===== src/rtl/multiplier_shift_add.sv =====
// Sequential signed 32x16 multiplier: sign-magnitude shift-and-add over 16 RUN cycles,
// then one FIX cycle that restores the sign and forms the fixed-point Scaled result.
module multiplier_shift_add #(
  parameter int FRAC = 16
) (
  input  logic        CLOCK,
  input  logic        RESET_N,
  input  logic        START,
  input  logic [31:0] Multiplicand,
  input  logic [15:0] Multiplier,
  output logic [47:0] Product,
  output logic [31:0] Scaled,
  output logic        Overflow,
  output logic        Busy,
  output logic        Finish
);

  typedef enum logic [1:0] {IDLE, RUN, FIX, DONE} state_t;

  state_t      state;
  logic [31:0] mag_a;
  logic [15:0] mag_b;
  logic        neg;
  logic [47:0] acc;
  logic [3:0]  count;

  logic [31:0]        abs_a;
  logic [15:0]        abs_b;
  logic [47:0]        partial;
  logic [47:0]        acc_next;
  logic [47:0]        signed_prod;
  logic signed [47:0] shifted;
  logic               scaled_ovf;

  // Magnitudes are kept unsigned so 0x80000000 and 0x8000 map to 2^31 and 2^15 exactly.
  assign abs_a = Multiplicand[31] ? (~Multiplicand + 32'd1) : Multiplicand;
  assign abs_b = Multiplier[15]   ? (~Multiplier + 16'd1)   : Multiplier;

  assign partial  = {16'd0, mag_a} << count;
  assign acc_next = acc + (mag_b[count] ? partial : 48'd0);

  assign signed_prod = neg ? (~acc + 48'd1) : acc;
  assign shifted     = $signed(signed_prod) >>> FRAC;
  // Truncation is lossless only when bits 47..31 are all copies of the new sign bit.
  assign scaled_ovf  = !((&shifted[47:31]) || !(|shifted[47:31]));

  // NOTE: all state is written with non-blocking assignments so every register
  // samples the pre-edge values; blocking here would chain updates within one edge.
  always_ff @(posedge CLOCK or negedge RESET_N) begin
    if (!RESET_N) begin
      state    <= IDLE;
      mag_a    <= '0;
      mag_b    <= '0;
      neg      <= 1'b0;
      acc      <= '0;
      count    <= '0;
      Product  <= '0;
      Scaled   <= '0;
      Overflow <= 1'b0;
      Busy     <= 1'b0;
      Finish   <= 1'b0;
    end else if (START) begin
      // A START in any state, including mid-operation, restarts from fresh operands.
      mag_a  <= abs_a;
      mag_b  <= abs_b;
      neg    <= Multiplicand[31] ^ Multiplier[15];
      acc    <= '0;
      count  <= '0;
      Finish <= 1'b0;
      Busy   <= 1'b1;
      state  <= RUN;
    end else begin
      case (state)
        RUN: begin
          acc   <= acc_next;
          count <= count + 4'd1;
          if (count == 4'd15) state <= FIX;
        end
        FIX: begin
          Product  <= signed_prod;
          Scaled   <= shifted[31:0];
          Overflow <= scaled_ovf;
          Finish   <= 1'b1;
          Busy     <= 1'b0;
          state    <= DONE;
        end
        default: ;
      endcase
    end
  end

endmodule


===== config.mk =====
export PLATFORM = ihp-sg13g2
export DESIGN_NAME = multiplier_shift_add
export DESIGN_NICKNAME = d
export VERILOG_FILES = /design/src/rtl/multiplier_shift_add.sv
export SDC_FILE = /design/constraint.sdc
export NUM_CORES = 1
export LEC_CHECK = 0
export ABC_CLOCK_PERIOD_IN_PS = 3750
export BUFFER_PORTS_ARGS = -buffer_cell sg13g2_buf_2
export CAP_MARGIN = 20
export CORE_MARGIN = 20
export CORE_UTILIZATION = 43
export CTS_CLUSTER_DIAMETER = 200
export CTS_CLUSTER_SIZE = 7
export DETAILED_ROUTE_END_ITERATION = 10
export PLACE_DENSITY = 0.7
export SETUP_SLACK_MARGIN = 0.3
export SYNTH_ARGS = -nofsm -noshare
export SYNTH_HDL_FRONTEND = slang
export SYNTH_SLANG_ARGS = --single-unit

===== constraint.sdc =====
create_clock -name CLOCK -period 3.75 [get_ports CLOCK]
set_input_delay 0.75 -clock CLOCK [delete_from_list [all_inputs] [get_ports CLOCK]]
set_output_delay 0.75 -clock CLOCK [all_outputs]
set_load 0.01 [all_outputs]

After elaboration in Yosys (flattened, before gate mapping)
Index checks and enable logic that the tools add are counted.

Latch bits: 0. Register bits after elaboration: 185. ROM bits: 0. Word-level logic and storage cells: 48. Output and inout bits: 83. Memories kept: 0. Memory bits (writable): 0.

Bitwise gates (word level): 5. Reduce and logical (&&, ||, !) cells: 5. Order comparisons: 1. Eq/ne operators: 4. Multipliers: 0. $add $sub $neg: 5. Div/mod/pow operators: 0. Muxes and demuxes: 17. Shifts and indexed selects: 1.

Operator list (count): two-way mux 48 bit (4); adder 48 x 1 -> 48 bit (second input constant) (1); adder 48 bit (1); NOT 48 bit (1); left shift 32 x 4 -> 48 bit (1); adder 32 x 1 -> 32 bit (second input constant) (1); two-way mux 32 bit (1); NOT 32 bit (1); adder 16 x 1 -> 16 bit (second input constant) (1); two-way mux 16 bit (1); NOT 16 bit (1); two-way mux 4 bit (2); < comparator 4 x 5 -> 1 bit (second input constant) (1); two-way mux 1 bit (5); adder 4 x 1 -> 4 bit (second input constant) (1); binary-select mux 1 bit (select 4 bit) (1); equality test 4 bit (second input constant) (1); two-way mux 2 bit (2); case mux 2 bit (2 select lines) (1); AND reduction 2 bit (2); nonzero test 2 bit (2); != test 3 bit (second input constant) (1); nonzero test 3 bit (1); equality test 2 x 1 -> 1 bit (second input constant) (1); other kinds (3) (3).

Depth between registers and ports, before layout
Gate-level depths: netlist of run 1.

Depth in word-level cells: 6. Depth in mapped cells: 25. Gate-level depth less buffers: 17.

Worst setup path after synthesis of run 1
OpenSTA, ideal clock, no wires.

Path kind: reg2reg. Start: reg count[0]. End: reg acc[38]. Period minus slack after synthesis: 2997 ps. Stages on the path, launching flop included: 24. Setup time: 126 ps. Buffers on the path: 6. Slack: 753 ps. Data arrival time: 2871 ps. Cell sequence: dfrbpq_1 buf_4 buf_8 buf_8 mux4_1 mux4_1 buf_1 inv_1 nand4_1 nand3_1 nand3b_1 or4_1 or3_1 buf_1 a221oi_1 buf_2 nor3_1 nor3_1 a21oi_1 o21ai_1 a221oi_1 xnor2_1 or3_1 a21oi_1.

Longest elaborated chain between the ends: 6. Elaborated cells on any way between the ends: 7. Classes of those cells: add/sub: 1; shift: 1; mux: 5.

Ends and longest elaborated chain: from (decl) (line 25) `logic [3:0] count;`; from (signal assigned) (line 76) `count <= count + 4'd1;`; binary-select mux 1 bit (select 4 bit) (line 40) `assign acc_next = acc + (mag_b[count] ? partial : 48'd0);`; two-way mux 1 bit (not written as such) (line 40); two-way mux 48 bit * (line 40); adder 48 bit * (line 40); two-way mux 48 bit * (line 73) `case (state)`; two-way mux 48 bit * (line 62) `end else if (START) begin`; to (signal assigned) (line 75) `acc <= acc_next;`; to (decl) (line 24) `logic [47:0] acc;`.

Every way passes the cells marked *; elsewhere a longest branch is shown, timed or not. The select of a mux whose other input is x is not followed. A chain may end at the register's enable or synchronous reset.

Worst setup path in the final report of run 1
Start: reg count[2]. End: reg acc[47].

The elaborated chain is that of the path after synthesis.

==> flow_metrics.env, run 1 <==
export IMPL_synth_ff_type="dfrbpq_1"
export IMPL_max_stage_delay_ns=0.30
export IMPL_worstMarginPinSlew_ns=0.622
export IMPL_critPathRequiredTime_ns=4.00
export IMPL_drt_iter0_drc=633
export IMPL_drv_fanout=1
export IMPL_clk_pin_slew_ns=0.03
export IMPL_leakage_uw=1.96
export IMPL_wl_metal3_mm=23.8
export IMPL_portBuffers=132
export IMPL_drc_errors=0
export IMPL_netSwitchingFraction=0.289
export IMPL_cts_buffers=49
export IMPL_grt_pass1_vias=12254
export IMPL_die_w_um=279
export IMPL_max_clock_freq_mhz=291
export IMPL_vdd_ir_drop_max_v=0.00285
export IMPL_startpoint="count[2]$_DFFE_PN0P_"
export IMPL_row_count=62
export IMPL_pwr_share_seq=0.412
export IMPL_die_area_mm2=0.0780
export IMPL_layout_drive_gt1_share=0.124
export IMPL_r2r_start="count[2]$_DFFE_PN0P_"
export IMPL_yosys_warnings=1
export IMPL_regToRegSetupSlack_ns=0.31
export IMPL_skew_ns=0.0131
export IMPL_clk_path_buf_depth=3
export IMPL_grt_max_degree=17
export IMPL_timing_rr_end="acc[47]$_DFFE_PN0P_"
export IMPL_crit_type="register to register"
export IMPL_path_buf_inv=5
export IMPL_routed_wl_mm=49.9
export IMPL_drtAntennaViolNets=0
export IMPL_drt_first_pass_iters=4
export IMPL_critPathCaptureType="register"
export IMPL_path_depth=22
export IMPL_placed_cell_area_mm2=0.0249
export IMPL_cp_max_fo=8
export IMPL_slowest_stage="a221oi_1"
export IMPL_nets=1965
export IMPL_dpl_cell_count=1814
export IMPL_initial_core_util=0.440
export IMPL_startpoint_type="register"
export IMPL_dp_hpwl_mm=39.1
export IMPL_tns_ns=0
export IMPL_postCtsHoldBufs=0
export IMPL_place_gp_congestion=0.553
export IMPL_grt_pass1_wl_mm=78.5
export IMPL_maxCapViolCount=0
export IMPL_finish_utilization=0.481
export IMPL_core_mm2=0.0560
export IMPL_p_sw_uw=1900
export IMPL_final_cell_area_mm2=0.0269
export IMPL_synth_area_per_cell_um2=13.9
export IMPL_clock_sinks=153
export IMPL_cp_endpoint="acc[47]$_DFFE_PN0P_"
export IMPL_rr_worst_depth=22
export IMPL_synth_distinct_cells=36
export IMPL_h_tree_depth=5
export IMPL_antenna_found_initial=0
export IMPL_mostFrequentLayoutCells="257 x nor2_1, 172 x buf_1, 164 x a21oi_1"
export IMPL_dieHeight_um=279
export IMPL_final_common_cell="nor2_1"
export IMPL_critPathTopFamily="compound AO/OA/AOI/OAI gates"
export IMPL_netlist_instances=1775
export IMPL_ios=134
export IMPL_via_count=12252
export IMPL_violations="fanout limit"
export IMPL_diodes=0
export IMPL_crit_chain="buf_2 -> buf_2 -> buf_1 -> nor2_1 -> nand2_1 -> nand3_1 -> buf_2 -> a21oi_1 -> o21ai_1 -> a21o_1 -> a221oi_1 -> or3_1 -> a221oi_1 -> buf_2 -> nor4_2 -> nor3_2 -> a22oi_1 -> nand3_1 -> a221oi_1 -> nor4_2 -> or3_1 -> a21oi_1"
export IMPL_syn_nets=1826
export IMPL_setup_violations=0
export IMPL_taps=0
export IMPL_grt_overflow=0
export IMPL_routedWlPerCell_um=26.0
export IMPL_p_int_uw=4670
export IMPL_fin_crit_ns=3.44
export IMPL_ys_seq_area_frac=0.304
export IMPL_pwr_share_comb=0.306
export IMPL_cts_tree="built"
export IMPL_finalCritPeriodShare=0.917
export IMPL_max_slew_margin=0.752
export IMPL_status="finished with violations"
export IMPL_power_density_mw_per_mm2=244
export IMPL_wl_metal4_mm=1.37
export IMPL_syn2layout_area_growth_pct=9.27
export IMPL_hp_class="register to register"
export IMPL_cp_common_cell="buf_2"
export IMPL_hold_viol=0
export IMPL_rsz0062_at_grt="no"
export IMPL_stdcell_count=1919
export IMPL_drv_slew=0
export IMPL_root_buffer="buf_8"
export IMPL_arrival_ns=3.69
export IMPL_grt_usage=0.0829
export IMPL_clock_latency_ns=0.38
export IMPL_clockPowerShare=0.282
export IMPL_synthesis_area_mm2=0.0246
export IMPL_ys_ff_latch=153
export IMPL_drt_metal2_wl_mm=24.7
export IMPL_via_per_inst=6.38
synth_stat cells, types with 19 or more instances:
cell type | instances | area [um^2]
xnor2_1 | 131 | 1900
nand3_1 | 51 | 463
nand2_1 | 141 | 1020
or2_1 | 24 | 218
a21o_1 | 20 | 254
mux4_1 | 55 | 2100
nor2b_1 | 28 | 254
buf_1 | 204 | 1480
o21ai_1 | 114 | 1030
nand2b_1 | 24 | 218
a21oi_1 | 166 | 1510
and2_1 | 31 | 281
mux2_1 | 48 | 871
inv_1 | 63 | 343
or3_1 | 19 | 241
nor2_1 | 257 | 1870
xor2_1 | 64 | 929
buf_2 | 19 | 172
nor3_1 | 51 | 463
dfrbpq_1 | 153 | 7500
sequential cells by signal (all words and copies together), names as in the netlist:
register	flops
count	4
Busy	1
neg	1
state	2
Finish	1
acc	48
mag_a	32
mag_b	16
Product	48
cell type report:
cell class / instances / area [um^2]
inverters: 64 / 352
multi-input cells: 1308 / 14700
tie cells: 1 / 7.26
fillers: 3328 / 29100
flip-flops and latches: 153 / 7500
clock inverters: 7 / 38.1
repair buffers: 337 / 2800
clock buffers: 49 / 1500
power by group through the flow:
stage | Combinational, uW | Clock, uW | Sequential, uW
detailed placement | 1910 | 0 | 2720
global placement | 1870 | 0 | 2720
floorplan | 1780 | 0 | 2530
CTS | 1930 | 1870 | 2710
global route | 2220 | 1950 | 2740
finish | 2010 | 1850 | 2710
metal layers:
| metal | vias to the layer above | global-route usage | part of all wire |
|---|---|---|---|
| Metal2 | 5620 | 0.192 | 0.50 |
| Metal1 | 6347 | - | - |
| Metal5 | - | 0 | 0 |
| Metal4 | 0 | 0.000663 | 0.027 |
| Metal3 | 285 | 0.143 | 0.48 |
through the flow:
| step | power (uW) | hold WS (ns) | setup slack, ns |
|---|---|---|---|
| 3_5_place_dp | 4630 | 0.288 | 0.0295 |
| 2_1_floorplan | 4310 | 0.268 | 0.753 |
| 5_1_grt | 6920 | 0.305 | 0.137 |
| 6_report | 6570 | 0.296 | 0.312 |
| 4_1_cts | 6510 | 0.297 | 0.292 |
| 3_3_place_gp | 4590 | 0.284 | 0.113 |
kinds of logic after synthesis:
kind of cell | after synthesis | synth area share
xor+xnor | 195 | 0.115
mux | 103 | 0.120
simple gates | 680 | 0.231
compound gates | 330 | 0.129
other cells | 1 | 0.000295
buf+inv | 313 | 0.100
flops | 153 | 0.304
timing repair:
| item | CTS | global route |
|---|---|---|
| gates resized for setup | 6 | 44 |
| setup endpoints to repair | 11 | 11 |
| endpoints found under the hold margin | 0 | 0 |
| setup buffers | 6 | 43 |
| pin swaps | 4 | 22 |
worst min path at each step:
stage	slack, ns	depth (start not counted)	to	from
CTS	0.30	2	mag_b[14]$_DFFE_PN0P_	mag_b[14]$_DFFE_PN0P_
global route	0.30	2	mag_b[14]$_DFFE_PN0P_	mag_b[14]$_DFFE_PN0P_
global placement	0.28	2	Finish$_DFFE_PN0P_	Finish$_DFFE_PN0P_
detailed placement	0.29	2	mag_b[14]$_DFFE_PN0P_	mag_b[14]$_DFFE_PN0P_
finish	0.30	2	mag_b[13]$_DFFE_PN0P_	mag_b[13]$_DFFE_PN0P_
floorplan	0.27	2	mag_b[15]$_DFFE_PN0P_	mag_b[15]$_DFFE_PN0P_
worst reg2reg max path, stage delays in order, from the launching register on:
cell      delay [ns]
dfrbpq_1        0.27
buf_2           0.17
buf_2           0.15
buf_1           0.13
nor2_1          0.08
nand2_1         0.05
nand3_1         0.13
buf_2           0.15
a21oi_1         0.13
o21ai_1         0.13
a21o_1          0.16
a221oi_1        0.14
or3_1           0.18
a221oi_1        0.09
buf_2           0.11
nor4_2          0.14
nor3_2          0.07
a22oi_1         0.21
nand3_1         0.20
a221oi_1        0.30
nor4_2          0.11
or3_1           0.14
a21oi_1         0.07
(Power assumes the default switching activity.)
==> run 2, diff against run 1 <==
CELL_PAD_IN_SITES_DETAIL_PLACEMENT = 1   (was default)
CELL_PAD_IN_SITES_GLOBAL_PLACEMENT = 1   (was default)
PLACE_DENSITY = 0.84   (was 0.7)
REMOVE_ABC_BUFFERS = 1   (was default)
TNS_END_PERCENT = 100   (was default)
==> run 2 against run 1 <==
The flow still finishes with violations (fanout limit). Flip-flop and latch count stayed put. Via count is 6.9% higher. Routed wire length is 23% higher. Global-route usage is 1.5 points higher. Clock-buffer cell count stayed put. Final cell count is 0.68% higher. Critical path type unchanged. Largest power group unchanged. Highest routed layer unchanged.
==> flow_metrics.env, run 2 (same netlist as run 1, synthesis figures left out) <==
export IMPL_clk_pin_slew_ns=0.03
export IMPL_die_area_mm2=0.0780
export IMPL_mostFrequentLayoutCells="256 x nor2_1, 179 x buf_1, 163 x a21oi_1"
export IMPL_die_w_um=279
export IMPL_max_stage_delay_ns=0.28
export IMPL_setup_violations=0
export IMPL_fin_crit_ns=3.34
export IMPL_clk_path_buf_depth=3
export IMPL_power_density_mw_per_mm2=249
export IMPL_via_count=13099
export IMPL_syn2layout_area_growth_pct=10.1
export IMPL_grt_usage=0.0983
export IMPL_final_common_cell="nor2_1"
export IMPL_dp_hpwl_mm=46.2
export IMPL_drtAntennaViolNets=0
export IMPL_max_slew_margin=0.752
export IMPL_via_per_inst=6.78
export IMPL_drt_first_pass_iters=4
export IMPL_nets=1978
export IMPL_root_buffer="buf_8"
export IMPL_vdd_ir_drop_max_v=0.00412
export IMPL_place_gp_congestion=0.516
export IMPL_crit_chain="buf_4 -> mux4_1 -> buf_1 -> and2_1 -> o21ai_1 -> nor2b_2 -> o21ai_1 -> buf_1 -> buf_1 -> nand4_1 -> and4_1 -> nor4_1 -> buf_1 -> o21ai_1 -> and3_2 -> a21oi_2 -> a21o_1 -> a21o_1 -> a221oi_1 -> mux2_1 -> mux2_1"
export IMPL_arrival_ns=3.60
export IMPL_cts_tree="built"
export IMPL_status="finished with violations"
export IMPL_timing_rr_end="acc[46]$_DFFE_PN0P_"
export IMPL_max_clock_freq_mhz=299
export IMPL_diodes=0
export IMPL_initial_core_util=0.440
export IMPL_grt_max_degree=17
export IMPL_clock_latency_ns=0.39
export IMPL_slowest_stage="dfrbpq_2"
export IMPL_drv_fanout=1
export IMPL_drc_errors=0
export IMPL_row_count=62
export IMPL_grt_pass1_vias=13199
export IMPL_routedWlPerCell_um=31.8
export IMPL_grt_overflow=0
export IMPL_rsz0062_at_grt="yes"
export IMPL_routed_wl_mm=61.4
export IMPL_cp_common_cell="buf_1"
export IMPL_violations="fanout limit"
export IMPL_maxCapViolCount=0
export IMPL_skew_ns=0.0147
export IMPL_cp_endpoint="acc[46]$_DFFE_PN0P_"
export IMPL_portBuffers=132
export IMPL_core_mm2=0.0560
export IMPL_cts_buffers=49
export IMPL_layout_drive_gt1_share=0.129
export IMPL_postCtsHoldBufs=0
export IMPL_largestRegisters="Product: 48 flops, acc: 48 flops, mag_a: 32 flops"
export IMPL_rr_worst_depth=21
export IMPL_leakage_uw=1.76
export IMPL_startpoint="count[0]$_DFFE_PN0P_"
export IMPL_hold_viol=0
export IMPL_dieHeight_um=279
export IMPL_hp_class="register to register"
export IMPL_antenna_found_initial=0
export IMPL_cp_max_fo=8
export IMPL_pre_cts_slack_ns=0.175
export IMPL_drt_iter0_drc=785
export IMPL_drv_slew=0
export IMPL_r2r_start="count[0]$_DFFE_PN0P_"
export IMPL_ios=134
export IMPL_regToRegSetupSlack_ns=0.41
export IMPL_critPathRequiredTime_ns=4.01
export IMPL_critPathCaptureType="register"
export IMPL_hold_depth=2
export IMPL_power_total_uw=6760
export IMPL_h_tree_depth=5
export IMPL_grt_pass1_wl_mm=91.4
export IMPL_tns_ns=0
export IMPL_crit_type="register to register"
export IMPL_taps=0
export IMPL_fin_ws_ns=0.411
export IMPL_worstMarginPinSlew_ns=0.623
export IMPL_finalCritPeriodShare=0.890
export IMPL_startpoint_type="register"
export IMPL_clock_sinks=153
run 2: cell count changes in the layout (fill, tap and decap cells not counted), sizes merged:
cell,change
buf,+13
run 2: worst max-delay path: cells and delay by family (launching register included):
kind | cells | cell delay [ns]
and+or+nand+nor | 6 | 0.74
buffers and inverters | 5 | 0.59
DFF | 1 | 0.28
muxes | 3 | 0.62
AOI/OAI and AO/OA | 7 | 0.98
run 2: metrics by stage:
step | hold WS [ns] | util | cell area, um^2 | cells
global route | 0.316 | 0.484 | 27100 | 1932
global placement | 0.284 | 0.448 | 25100 | 1843
finish | 0.299 | 0.484 | 27100 | 1932
detailed placement | 0.293 | 0.448 | 25100 | 1843
floorplan | 0.266 | - | 22500 | 1526
CTS | 0.303 | 0.477 | 26700 | 1904
run 2: how the worst min path moves through the flow:
stage                      startpoint                      to  slack (ns)
2_1_floorplan   mag_b[15]$_DFFE_PN0P_   mag_b[15]$_DFFE_PN0P_        0.27
3_3_place_gp       Finish$_DFFE_PN0P_      Finish$_DFFE_PN0P_        0.28
3_5_place_dp     mag_b[3]$_DFFE_PN0P_    mag_b[3]$_DFFE_PN0P_        0.29
4_1_cts          mag_b[3]$_DFFE_PN0P_    mag_b[3]$_DFFE_PN0P_        0.30
5_1_grt        Product[8]$_DFFE_PN0P_  Product[8]$_DFFE_PN0P_        0.32
6_report         mag_b[3]$_DFFE_PN0P_    mag_b[3]$_DFFE_PN0P_        0.30
run 2: layer usage:
metal,part of all wire,global-route usage,wire [um],vias up
Metal2,0.52,0.246,32100,6305
Metal3,0.42,0.152,25900,418
Metal1,-,-,-,6376
Metal5,0,0,0,-
Metal4,0.056,0.00608,3420,0
run 2: what timing repair did:
action	CTS	global route
resized for setup	3	39
pin swaps	2	29
setup buffers	5	28
setup endpoints to repair	8	18
hold endpoints to repair	0	0
run 2: cell type report:
class | count | area [um^2]
clock buffer | 49 | 1500
clock inverter | 7 | 38.1
fill | 3971 | 28900
inverter | 64 | 352
multi-input combinational | 1308 | 14800
sequential | 153 | 7500
tie | 1 | 7.26
timing repair buffer | 350 | 2960
run 2: power by group:
| group | switching [uW] | total (uW) | internal, uW |
|---|---|---|---|
| Clock | 622 | 1900 | 1270 |
| Combinational | 1190 | 2130 | 945 |
| Sequential | 253 | 2730 | 2480 |
==> run 3, diff against run 2 <==
CORE_ASPECT_RATIO = 1.5   (was default)
==> run 3 against run 2 <==
The run still ends with fanout limit unresolved. Final cell count decreased by 0.67%. Clock skew up 0.00058 ns. Worst hold slack got worse by 0.00067 ns. Fmax barely moved. First-iteration DRC count fell by 6.6%. Critical path type unchanged.
==> flow_metrics.env, run 3 (same netlist as run 1, synthesis figures left out) <==
export IMPL_status="finished with violations"
export IMPL_violations="fanout limit"
export IMPL_fin_crit_ns=3.34
export IMPL_via_count=12945
export IMPL_maxCapViolCount=0
export IMPL_clk_pin_slew_ns=0.02
export IMPL_cp_max_fo=7
export IMPL_grt_pass1_wl_mm=88.8
export IMPL_dieHeight_um=333
export IMPL_syn2layout_area_growth_pct=12.7
export IMPL_hp_class="register to register"
export IMPL_leakage_uw=1.74
export IMPL_skew_ns=0.0153
export IMPL_p_sw_uw=2100
export IMPL_die_w_um=235
export IMPL_clock_sinks=153
export IMPL_taps=0
export IMPL_pwr_share_comb=0.283
export IMPL_startpoint_type="register"
export IMPL_vdd_ir_drop_max_v=0.00490
export IMPL_max_slew_margin=0.724
export IMPL_mostFrequentLayoutCells="257 x nor2_1, 164 x a21oi_1, 161 x buf_1"
export IMPL_row_count=76
export IMPL_pwr_share_seq=0.367
export IMPL_via_per_inst=6.75
export IMPL_routed_wl_mm=58.3
export IMPL_rsz0062_at_grt="no"
export IMPL_layout_drive_gt1_share=0.133
export IMPL_die_area_mm2=0.0784
export IMPL_use_metal4=0.00597
export IMPL_finalCritPeriodShare=0.890
export IMPL_nets=1965
export IMPL_critPathCaptureType="register"
export IMPL_place_gp_congestion=0.527
export IMPL_power_density_mw_per_mm2=267
export IMPL_clock_latency_ns=0.31
export IMPL_use_metal2=0.261
export IMPL_drtAntennaViolNets=0
export IMPL_max_clock_freq_mhz=300
export IMPL_h_tree_depth=5
export IMPL_final_common_cell="nor2_1"
export IMPL_use_metal3=0.130
export IMPL_critPathRequiredTime_ns=3.92
export IMPL_top_usage_layer="Metal2"
export IMPL_root_buffer="buf_16"
export IMPL_grt_pass1_vias=12689
export IMPL_portBuffers=132
export IMPL_drt_first_pass_iters=5
export IMPL_drv_fanout=1
export IMPL_routedWlPerCell_um=30.4
export IMPL_worstMarginPinSlew_ns=0.692
export IMPL_cts_tree="built"
export IMPL_diodes=0
export IMPL_drt_iter0_drc=733
export IMPL_initial_core_util=0.440
export IMPL_arrival_ns=3.51
export IMPL_drc_errors=0
export IMPL_grt_overflow=0
export IMPL_p_int_uw=5320
export IMPL_setup_violations=0
export IMPL_grt_max_degree=17
export IMPL_crit_chain="buf_2 -> nor2b_1 -> nand2_1 -> nand3_1 -> buf_1 -> nand3_1 -> a22oi_1 -> a21o_1 -> a221oi_1 -> buf_2 -> or3_1 -> a221oi_1 -> buf_2 -> nor4_2 -> nor3_2 -> a21oi_1 -> o21ai_1 -> a21oi_1 -> xor2_1 -> or3_1 -> a21oi_1"
export IMPL_slowest_stage="nor2b_1"
export IMPL_drv_slew=0
export IMPL_max_stage_delay_ns=0.30
export IMPL_grt_usage=0.0956
export IMPL_finish_utilization=0.496
export IMPL_largestRegisters="Product: 48 flops, acc: 48 flops, mag_a: 32 flops"
export IMPL_core_mm2=0.0560
export IMPL_power_total_uw=7420
export IMPL_clockPowerShare=0.350
export IMPL_dp_hpwl_mm=44.5
export IMPL_clk_path_buf_depth=3
export IMPL_cts_buffers=49
export IMPL_netSwitchingFraction=0.283
export IMPL_ios=134
export IMPL_hold_viol=0
export IMPL_antenna_found_initial=0
export IMPL_crit_type="register to register"
-- run 3: cell types whose count changed in the layout (fill, tap and decap cells not counted), sizes merged --
cell  previous run  this run
buf            399       386
-- run 3: cell type report --
cell class,instances,area (um^2)
fillers,3926,28200
tie cells,1,7.26
repair buffers,337,2880
flip-flops and latches,153,7500
clock buffers,49,2220
multi-input cells,1308,14800
clock inverters,7,38.1
inverters,64,352
-- run 3: per-stage QoR --
| step | TNS (ns) | hold WS (ns) | setup slack (ns) | instance area [um^2] | std cells |
|---|---|---|---|---|---|
| finish | 0 | 0.299 | 0.414 | 27800 | 1919 |
| global route | 0 | 0.319 | 0.227 | 27800 | 1919 |
| CTS | 0 | 0.304 | 0.300 | 27300 | 1877 |
| detailed placement | 0 | 0.296 | 0.0861 | 24900 | 1817 |
| global placement | 0 | 0.285 | 0.221 | 24900 | 1817 |
| floorplan | -38.75 | 0.266 | -1.49 | 22500 | 1526 |
-- run 3: layer usage --
layer,wire length [um],vias to the layer above
Metal1,-,6355
Metal2,32900,6158
Metal3,22300,426
Metal4,3040,6
Metal5,45,-
-- run 3: path summary, 6_finish.rpt --
path	start	to	slack (ns)	depth (start not counted)
worst max-delay path	count[2]$_DFFE_PN0P_	acc[37]$_DFFE_PN0P_	0.41	21
worst min-delay path	Product[6]$_DFFE_PN0P_	Product[6]$_DFFE_PN0P_	0.30	2
worst max register to register	count[2]$_DFFE_PN0P_	acc[37]$_DFFE_PN0P_	0.41	21
worst min register to register	Product[6]$_DFFE_PN0P_	Product[6]$_DFFE_PN0P_	0.30	2
max in group asynchronous	RESET_N	Product[36]$_DFFE_PN0P_	2.05	5
min in group asynchronous	RESET_N	Product[0]$_DFFE_PN0P_	0.68	1
-- run 3: power by group through the flow --
| stage | sequential, uW | clock [uW] | combinational [uW] |
|---|---|---|---|
| after floorplan | 2700 | 0 | 1450 |
| after global placement | 2720 | 0 | 1890 |
| after detailed placement | 2730 | 0 | 1970 |
| after CTS | 2730 | 2610 | 2010 |
| after global routing | 2760 | 2700 | 2300 |
| final | 2720 | 2590 | 2100 |
-- run 3: repair_timing --
item,in CTS,in global routing
hold buffers,0,0
endpoints found under the setup margin,9,20
cloned,0,0
gates resized for setup,6,41
pin swaps,5,25
setup buffers,4,42
-- run 3: critical path: cells and delay by family (launching register included) --
kind	cells	cell delay (ns)
AND/OR/NAND/NOR	8	1.18
AO/OA/AOI/OAI	8	1.10
buffers and inverters	4	0.55
flip-flops	1	0.25
XOR/XNOR	1	0.13
